==> src/rtl/control_unit.sv <==
// control_unit: hardwired Moore FSM sequencing fetch and execute for the Mini SRC datapath.
// Define CU_SINGLE_STEP_EN to add the step input and a STEP_WAIT state between instructions.
module control_unit #(
  parameter logic [4:0] ALU_INC = 5'b11111,
  parameter logic [4:0] OP_HALT = 5'b11011
) (
  input  logic        clk,
  input  logic        clr,
  input  logic [31:0] ir,
  input  logic        stop,
`ifdef CU_SINGLE_STEP_EN
  input  logic        step,
`endif
  output logic        Pout,
  output logic        MARen,
  output logic        Pen,
  output logic        Read,
  output logic        MDRen,
  output logic        MDROut,
  output logic        IRen,
  output logic        Yen,
  output logic        ZLOen,
  output logic        ZHIen,
  output logic        ZLOout,
  output logic        ZHIout,
  output logic        HIen,
  output logic        LOen,
  output logic        Rin,
  output logic        Rout,
  output logic [3:0]  Gra,
  output logic [3:0]  Grb,
  output logic [3:0]  Grc,
  output logic [1:0]  Gsel,
  output logic [4:0]  alu_control,
  output logic        run
);
  localparam logic [3:0] T0 = 4'd0, T1 = 4'd1, T2 = 4'd2, T3 = 4'd3, T4 = 4'd4,
                         T5 = 4'd5, T6 = 4'd6, HALT = 4'd7;
`ifdef CU_SINGLE_STEP_EN
  localparam logic [3:0] STEP_WAIT = 4'd8;
`endif
  logic [3:0] state, nxt, fin;
  logic [4:0] op, code;
  logic is_alu, is_md, ex, t0, t1, t2, t3, t4, t5, t6;
  logic unused_ir;
  assign unused_ir = ^ir[14:0];
  assign is_alu = op inside {[5'b00011:5'b01010]};
  assign is_md = op == 5'b01111 || op == 5'b10000;
  assign ex = is_alu || is_md;
  always_comb begin
    code = 5'b00000;
    case (op)
      5'b00100: code = 5'b00001;
      5'b00101: code = 5'b00111;
      5'b00110: code = 5'b00110;
      5'b00111: code = 5'b01000;
      5'b01000: code = 5'b01001;
      5'b01001: code = 5'b00010;
      5'b01010: code = 5'b00011;
      5'b01111: code = 5'b01100;
      5'b10000: code = 5'b01101;
      default:  code = 5'b00000;
    endcase
  end
`ifdef CU_SINGLE_STEP_EN
  assign fin = stop ? HALT : STEP_WAIT;
`else
  assign fin = stop ? HALT : T0;
`endif
  always_comb begin
    nxt = T0;
    case (state)
      T0:        nxt = T1;
      T1:        nxt = T2;
      T2:        nxt = T3;
      T3:        nxt = op == OP_HALT ? HALT : ex ? T4 : fin;
      T4:        nxt = T5;
      T5:        nxt = is_md ? T6 : fin;
      T6:        nxt = fin;
      HALT:      nxt = HALT;
`ifdef CU_SINGLE_STEP_EN
      STEP_WAIT: nxt = stop ? HALT : step ? T0 : STEP_WAIT;
`endif
      default:   nxt = T0;
    endcase
  end
  // The opcode is captured at the T2->T3 edge so execute decode is independent of later IR changes.
  always_ff @(posedge clk or negedge clr) begin
    if (!clr) begin
      state <= T0;
      op <= 5'b00000;
    end else begin
      state <= nxt;
      if (state == T2) op <= ir[31:27];
    end
  end
  // Holding clr low forces every control to idle even though the state already reads T0.
  assign t0 = clr && state == T0;
  assign t1 = clr && state == T1;
  assign t2 = clr && state == T2;
  assign t3 = clr && state == T3;
  assign t4 = clr && state == T4;
  assign t5 = clr && state == T5;
  assign t6 = clr && state == T6;
  assign Pout = t0;
  assign MARen = t0;
  assign Pen = t1;
  assign Read = t1;
  assign MDRen = t1;
  assign MDROut = t2;
  assign IRen = t2;
  assign Yen = t3 && ex;
  assign ZLOen = t0 || (t4 && ex);
  assign ZHIen = t4 && is_md;
  assign ZLOout = t1 || (t5 && ex);
  assign ZHIout = t6;
  assign HIen = t6;
  assign LOen = t5 && is_md;
  assign Rin = t5 && is_alu;
  assign Rout = (t3 || t4) && ex;
  assign Gra = ir[26:23];
  assign Grb = ir[22:19];
  assign Grc = ir[18:15];
  assign Gsel = t3 ? (is_alu ? 2'd2 : is_md ? 2'd1 : 2'd0) :
                t4 ? (is_alu ? 2'd3 : is_md ? 2'd2 : 2'd0) :
                t5 && is_alu ? 2'd1 : 2'd0;
  assign alu_control = t0 ? ALU_INC : t4 && ex ? code : 5'b00000;
  assign run = state != HALT;
endmodule

==> config.mk <==
export PLATFORM = ihp-sg13g2
export DESIGN_NAME = control_unit
export DESIGN_NICKNAME = d
export VERILOG_FILES = /design/src/rtl/control_unit.sv
export SDC_FILE = /design/constraint.sdc
export NUM_CORES = 1
export LEC_CHECK = 0
export BUFFER_PORTS_ARGS = -buffer_cell sg13g2_buf_2
export CORE_AREA = 25 25 89 92
export CTS_CLUSTER_DIAMETER = 40
export DETAILED_ROUTE_END_ITERATION = 7
export DIE_AREA = 0 0 114 117
export HOLD_SLACK_MARGIN = 0.06
export PLACE_DENSITY = 0.79
export SYNTH_ARGS = -nofsm -noshare
export SYNTH_HDL_FRONTEND = slang
export SYNTH_SLANG_ARGS = --single-unit
==> constraint.sdc <==
create_clock -name clk -period 1 [get_ports clk]
set_input_delay 0.2 -clock clk [delete_from_list [all_inputs] [get_ports clk]]
set_output_delay 0.2 -clock clk [all_outputs]
set_load 0.03 [all_outputs]
==> reports/results.ini <==
[timing]
rsz0062_at_grt=yes
fmax_mhz=760.2
drv_fanout=0
final.setup_skew_ns=0.001107
setup_violations=26
finalHoldViolations=0
setup_slack_ns=-0.3155
slew_violations=0
period_minus_slack_ns=1.315
tightest_slew_ns=0.1841
slew_headroom=0.9266
finalCritPeriodShare=1.315

[finish]
syn2layout_area_growth_pct=60.91
layout-drive-gt1-share=0.4426
fin_util=0.5851
fillCellCount=228
final_nets=220
n_antenna_cell=0
design_area_mm2=0.002382

[critical_path]
required_ns=0.80
cp_max_fo=6
r2r_start=op[2]
start_kind=flop
r2r-end=state[2]
critPathCaptureType=primary output
path_class=flop to primary output
cp.arrival_ns=1.12
r2r_setup_slack_ns=-0.07
reg2reg_depth=7

[yosys]
syn_avg_cell_area_um2=12.24
synth_ff_type=dfrbpq_1
synth_cell_types=31
synth_warnings=1
synth_compound_area_frac=0.1679
synth.area.mux_share=0.06250
syn_nets=156
synth_xor_area_frac=0.03922
seq_area_frac_synth=0.2647
ys_seq_elements=8
synth_comb_area_leader=simple AND/OR/NAND/NOR gates
synth_area_mm2=0.001481
syn_inst=121
synthSimpleGateAreaFrac=0.3101

[worst_hold_path]
hold_depth=3
worstHoldEndpoint=op[4]
hp-class=input port to flop
hold_start=ir[31]

[route]
avgRoutedWirePerCell_um=24.15
wl_mm=4.420
dr.pass1.iters=4
drtIter0Drc=70
vias_per_cell=5.443
postRouteAntennaNets=0
drc=0
vias=996

[cts]
cts.sinks=8
clkTransAtPathRegs_ns=0.04
numCtsBuffers=3
clk_latency_ns=0.15
cts_hold_buf=0
cts_tree=done
cts_root_buf=buf_2
clk_path_buf_depth=2
htreeDepth=1

[power_and_ir_drop]
p_leak_nw=129.5
power_density_mw_per_mm2=233.0
ir_drop_mv=2.801

[floorplan]
die_area_mm2=0.01334
nWellTaps=0
rows=17
die_h_um=117
io_pins=71
die_w_um=114
core-area_mm2=0.004072
initial_core_util=0.3636

[grt]
grtUsageTotal=0.04457
overflow=0
grt_pass1_vias=978
grt_max_degree=8
antenna_found_initial=0
grt_pass1_wl_mm=6.573

[place]
dp_slack_ns=-0.1956
numPortBuffers=31
place_area_mm2=0.001934
gp_congestion=0.5231
hpwl_mm=3.486

[status]
status=finished, violations left
violations=negative setup slack

[run]
drv_cap=0

## registers in the layout, summed over array words and instances, names as in the netlist
register / flops
op: 5
state: 3
## power breakdown
group / internal (W) / total (W) / switching, W
clock: 0.0000592 / 0.000123 / 0.0000640
sequential: 0.000409 / 0.000409 / 0
combinational: 0.0000103 / 0.0000228 / 0.0000125
## synth_stat cells, types with 2 or more instances
| master | number | area share |
|---|---|---|
| buf_1 | 19 | 0.093 |
| nor2_1 | 15 | 0.074 |
| a21oi_1 | 9 | 0.055 |
| dfrbpq_1 | 8 | 0.26 |
| nand2_1 | 8 | 0.039 |
| o21ai_1 | 8 | 0.049 |
| nor2b_1 | 7 | 0.043 |
| nand2b_1 | 5 | 0.031 |
| nor3_1 | 5 | 0.031 |
| and2_1 | 4 | 0.025 |
| inv_1 | 4 | 0.015 |
| mux2_1 | 4 | 0.049 |
| a21o_1 | 2 | 0.017 |
| a221oi_1 | 2 | 0.020 |
| buf_2 | 2 | 0.012 |
| nand3_1 | 2 | 0.012 |
| xnor2_1 | 2 | 0.020 |
| xor2_1 | 2 | 0.020 |
## cell families (layout without fill, tap and decap cells)
family | after synthesis | after routing
buffers and inverters | 27 | 89
multiplexers | 5 | 5
AND/OR/NAND/NOR | 53 | 53
AO/OA/AOI/OAI | 24 | 24
flip-flops | 8 | 8
XOR/XNOR | 4 | 4
## cell usage in the layout (no fill, tap or decap)
master / count
xnor2_1: 2
a22oi_1: 1
o21ai_1: 8
buf_8: 19
or2_1: 1
mux2_1: 4
nor4_1: 1
nor2b_2: 2
nand4_1: 1
a21oi_1: 5
inv_4: 1
nor2_2: 9
and2_1: 3
a221oi_1: 2
xor2_1: 2
inv_1: 3
a21oi_2: 5
buf_2: 25
nand2b_2: 1
nor3_2: 4
nand3b_1: 1
buf_4: 5
dfrbpq_1: 3
inv_2: 1
and3_2: 1
dfrbpq_2: 5
buf_1: 35
a21o_2: 1
nor2_1: 7
and2_2: 1
nand2b_1: 4
a21o_1: 2
nand2_1: 8
mux2_2: 1
nor2b_1: 5
nor3_1: 2
nand3_1: 2
## repair_timing
item                                    in CTS  in global routing
setup buffers                                4                  5
endpoints found under the setup margin      26                 32
cloned                                       0                  0
gates resized for setup                     41                 15
endpoints found under the hold margin        0                  0
pin swaps                                    7                 10
## final cells by class
cell class / count / area [um^2] / area share
multi-input cells: 86 / 945.3 / 0.3968
clock buffers: 3 / 27.22 / 0.01142
flip-flops and latches: 8 / 401.0 / 0.1683
inverters: 5 / 34.47 / 0.01447
repair buffers: 81 / 974.3 / 0.4090
## worst max-delay path: stages (launching register included)
cell,delay [ns]
dfrbpq_2,0.22
nand2b_1,0.13
mux2_2,0.17
a21oi_2,0.07
a21o_2,0.18
buf_8,0.10
inv_4,0.02
buf_8,0.07
## worst max-delay path by stage
stage                     start              to  slack (ns)  cells after the start
after floorplan             clr  alu_control[2]       -0.15                      6
final                     op[2]           ZLOen       -0.32                      7
after CTS                 op[2]  alu_control[0]       -0.30                      6
after detailed placement  op[2]  alu_control[0]       -0.20                      6
after global placement    op[2]  alu_control[0]       -0.16                      6
after global routing      op[2]  alu_control[2]       -0.38                      6
## metal layers
metal	track usage	vias up	wire length, um
Metal5	0	-	0
Metal4	0	0	196
Metal3	0.06306	34	1687
Metal2	0.1207	443	2537
Metal1	-	519	-
## metrics by stage
stage	power, W	hold slack (ns)	setup TNS, ns	instances
final	0.0005550	0.2079	-4.947	183
after global routing	0.0005722	0.2195	-7.000	183
after CTS	0.0005576	0.2038	-4.634	178
after detailed placement	0.0004364	0.3644	-2.111	171
after global placement	0.0004353	0.3573	-1.624	171
after floorplan	0.0004593	0.2956	-1.328	121
Power figures use the tool's default switching activity.
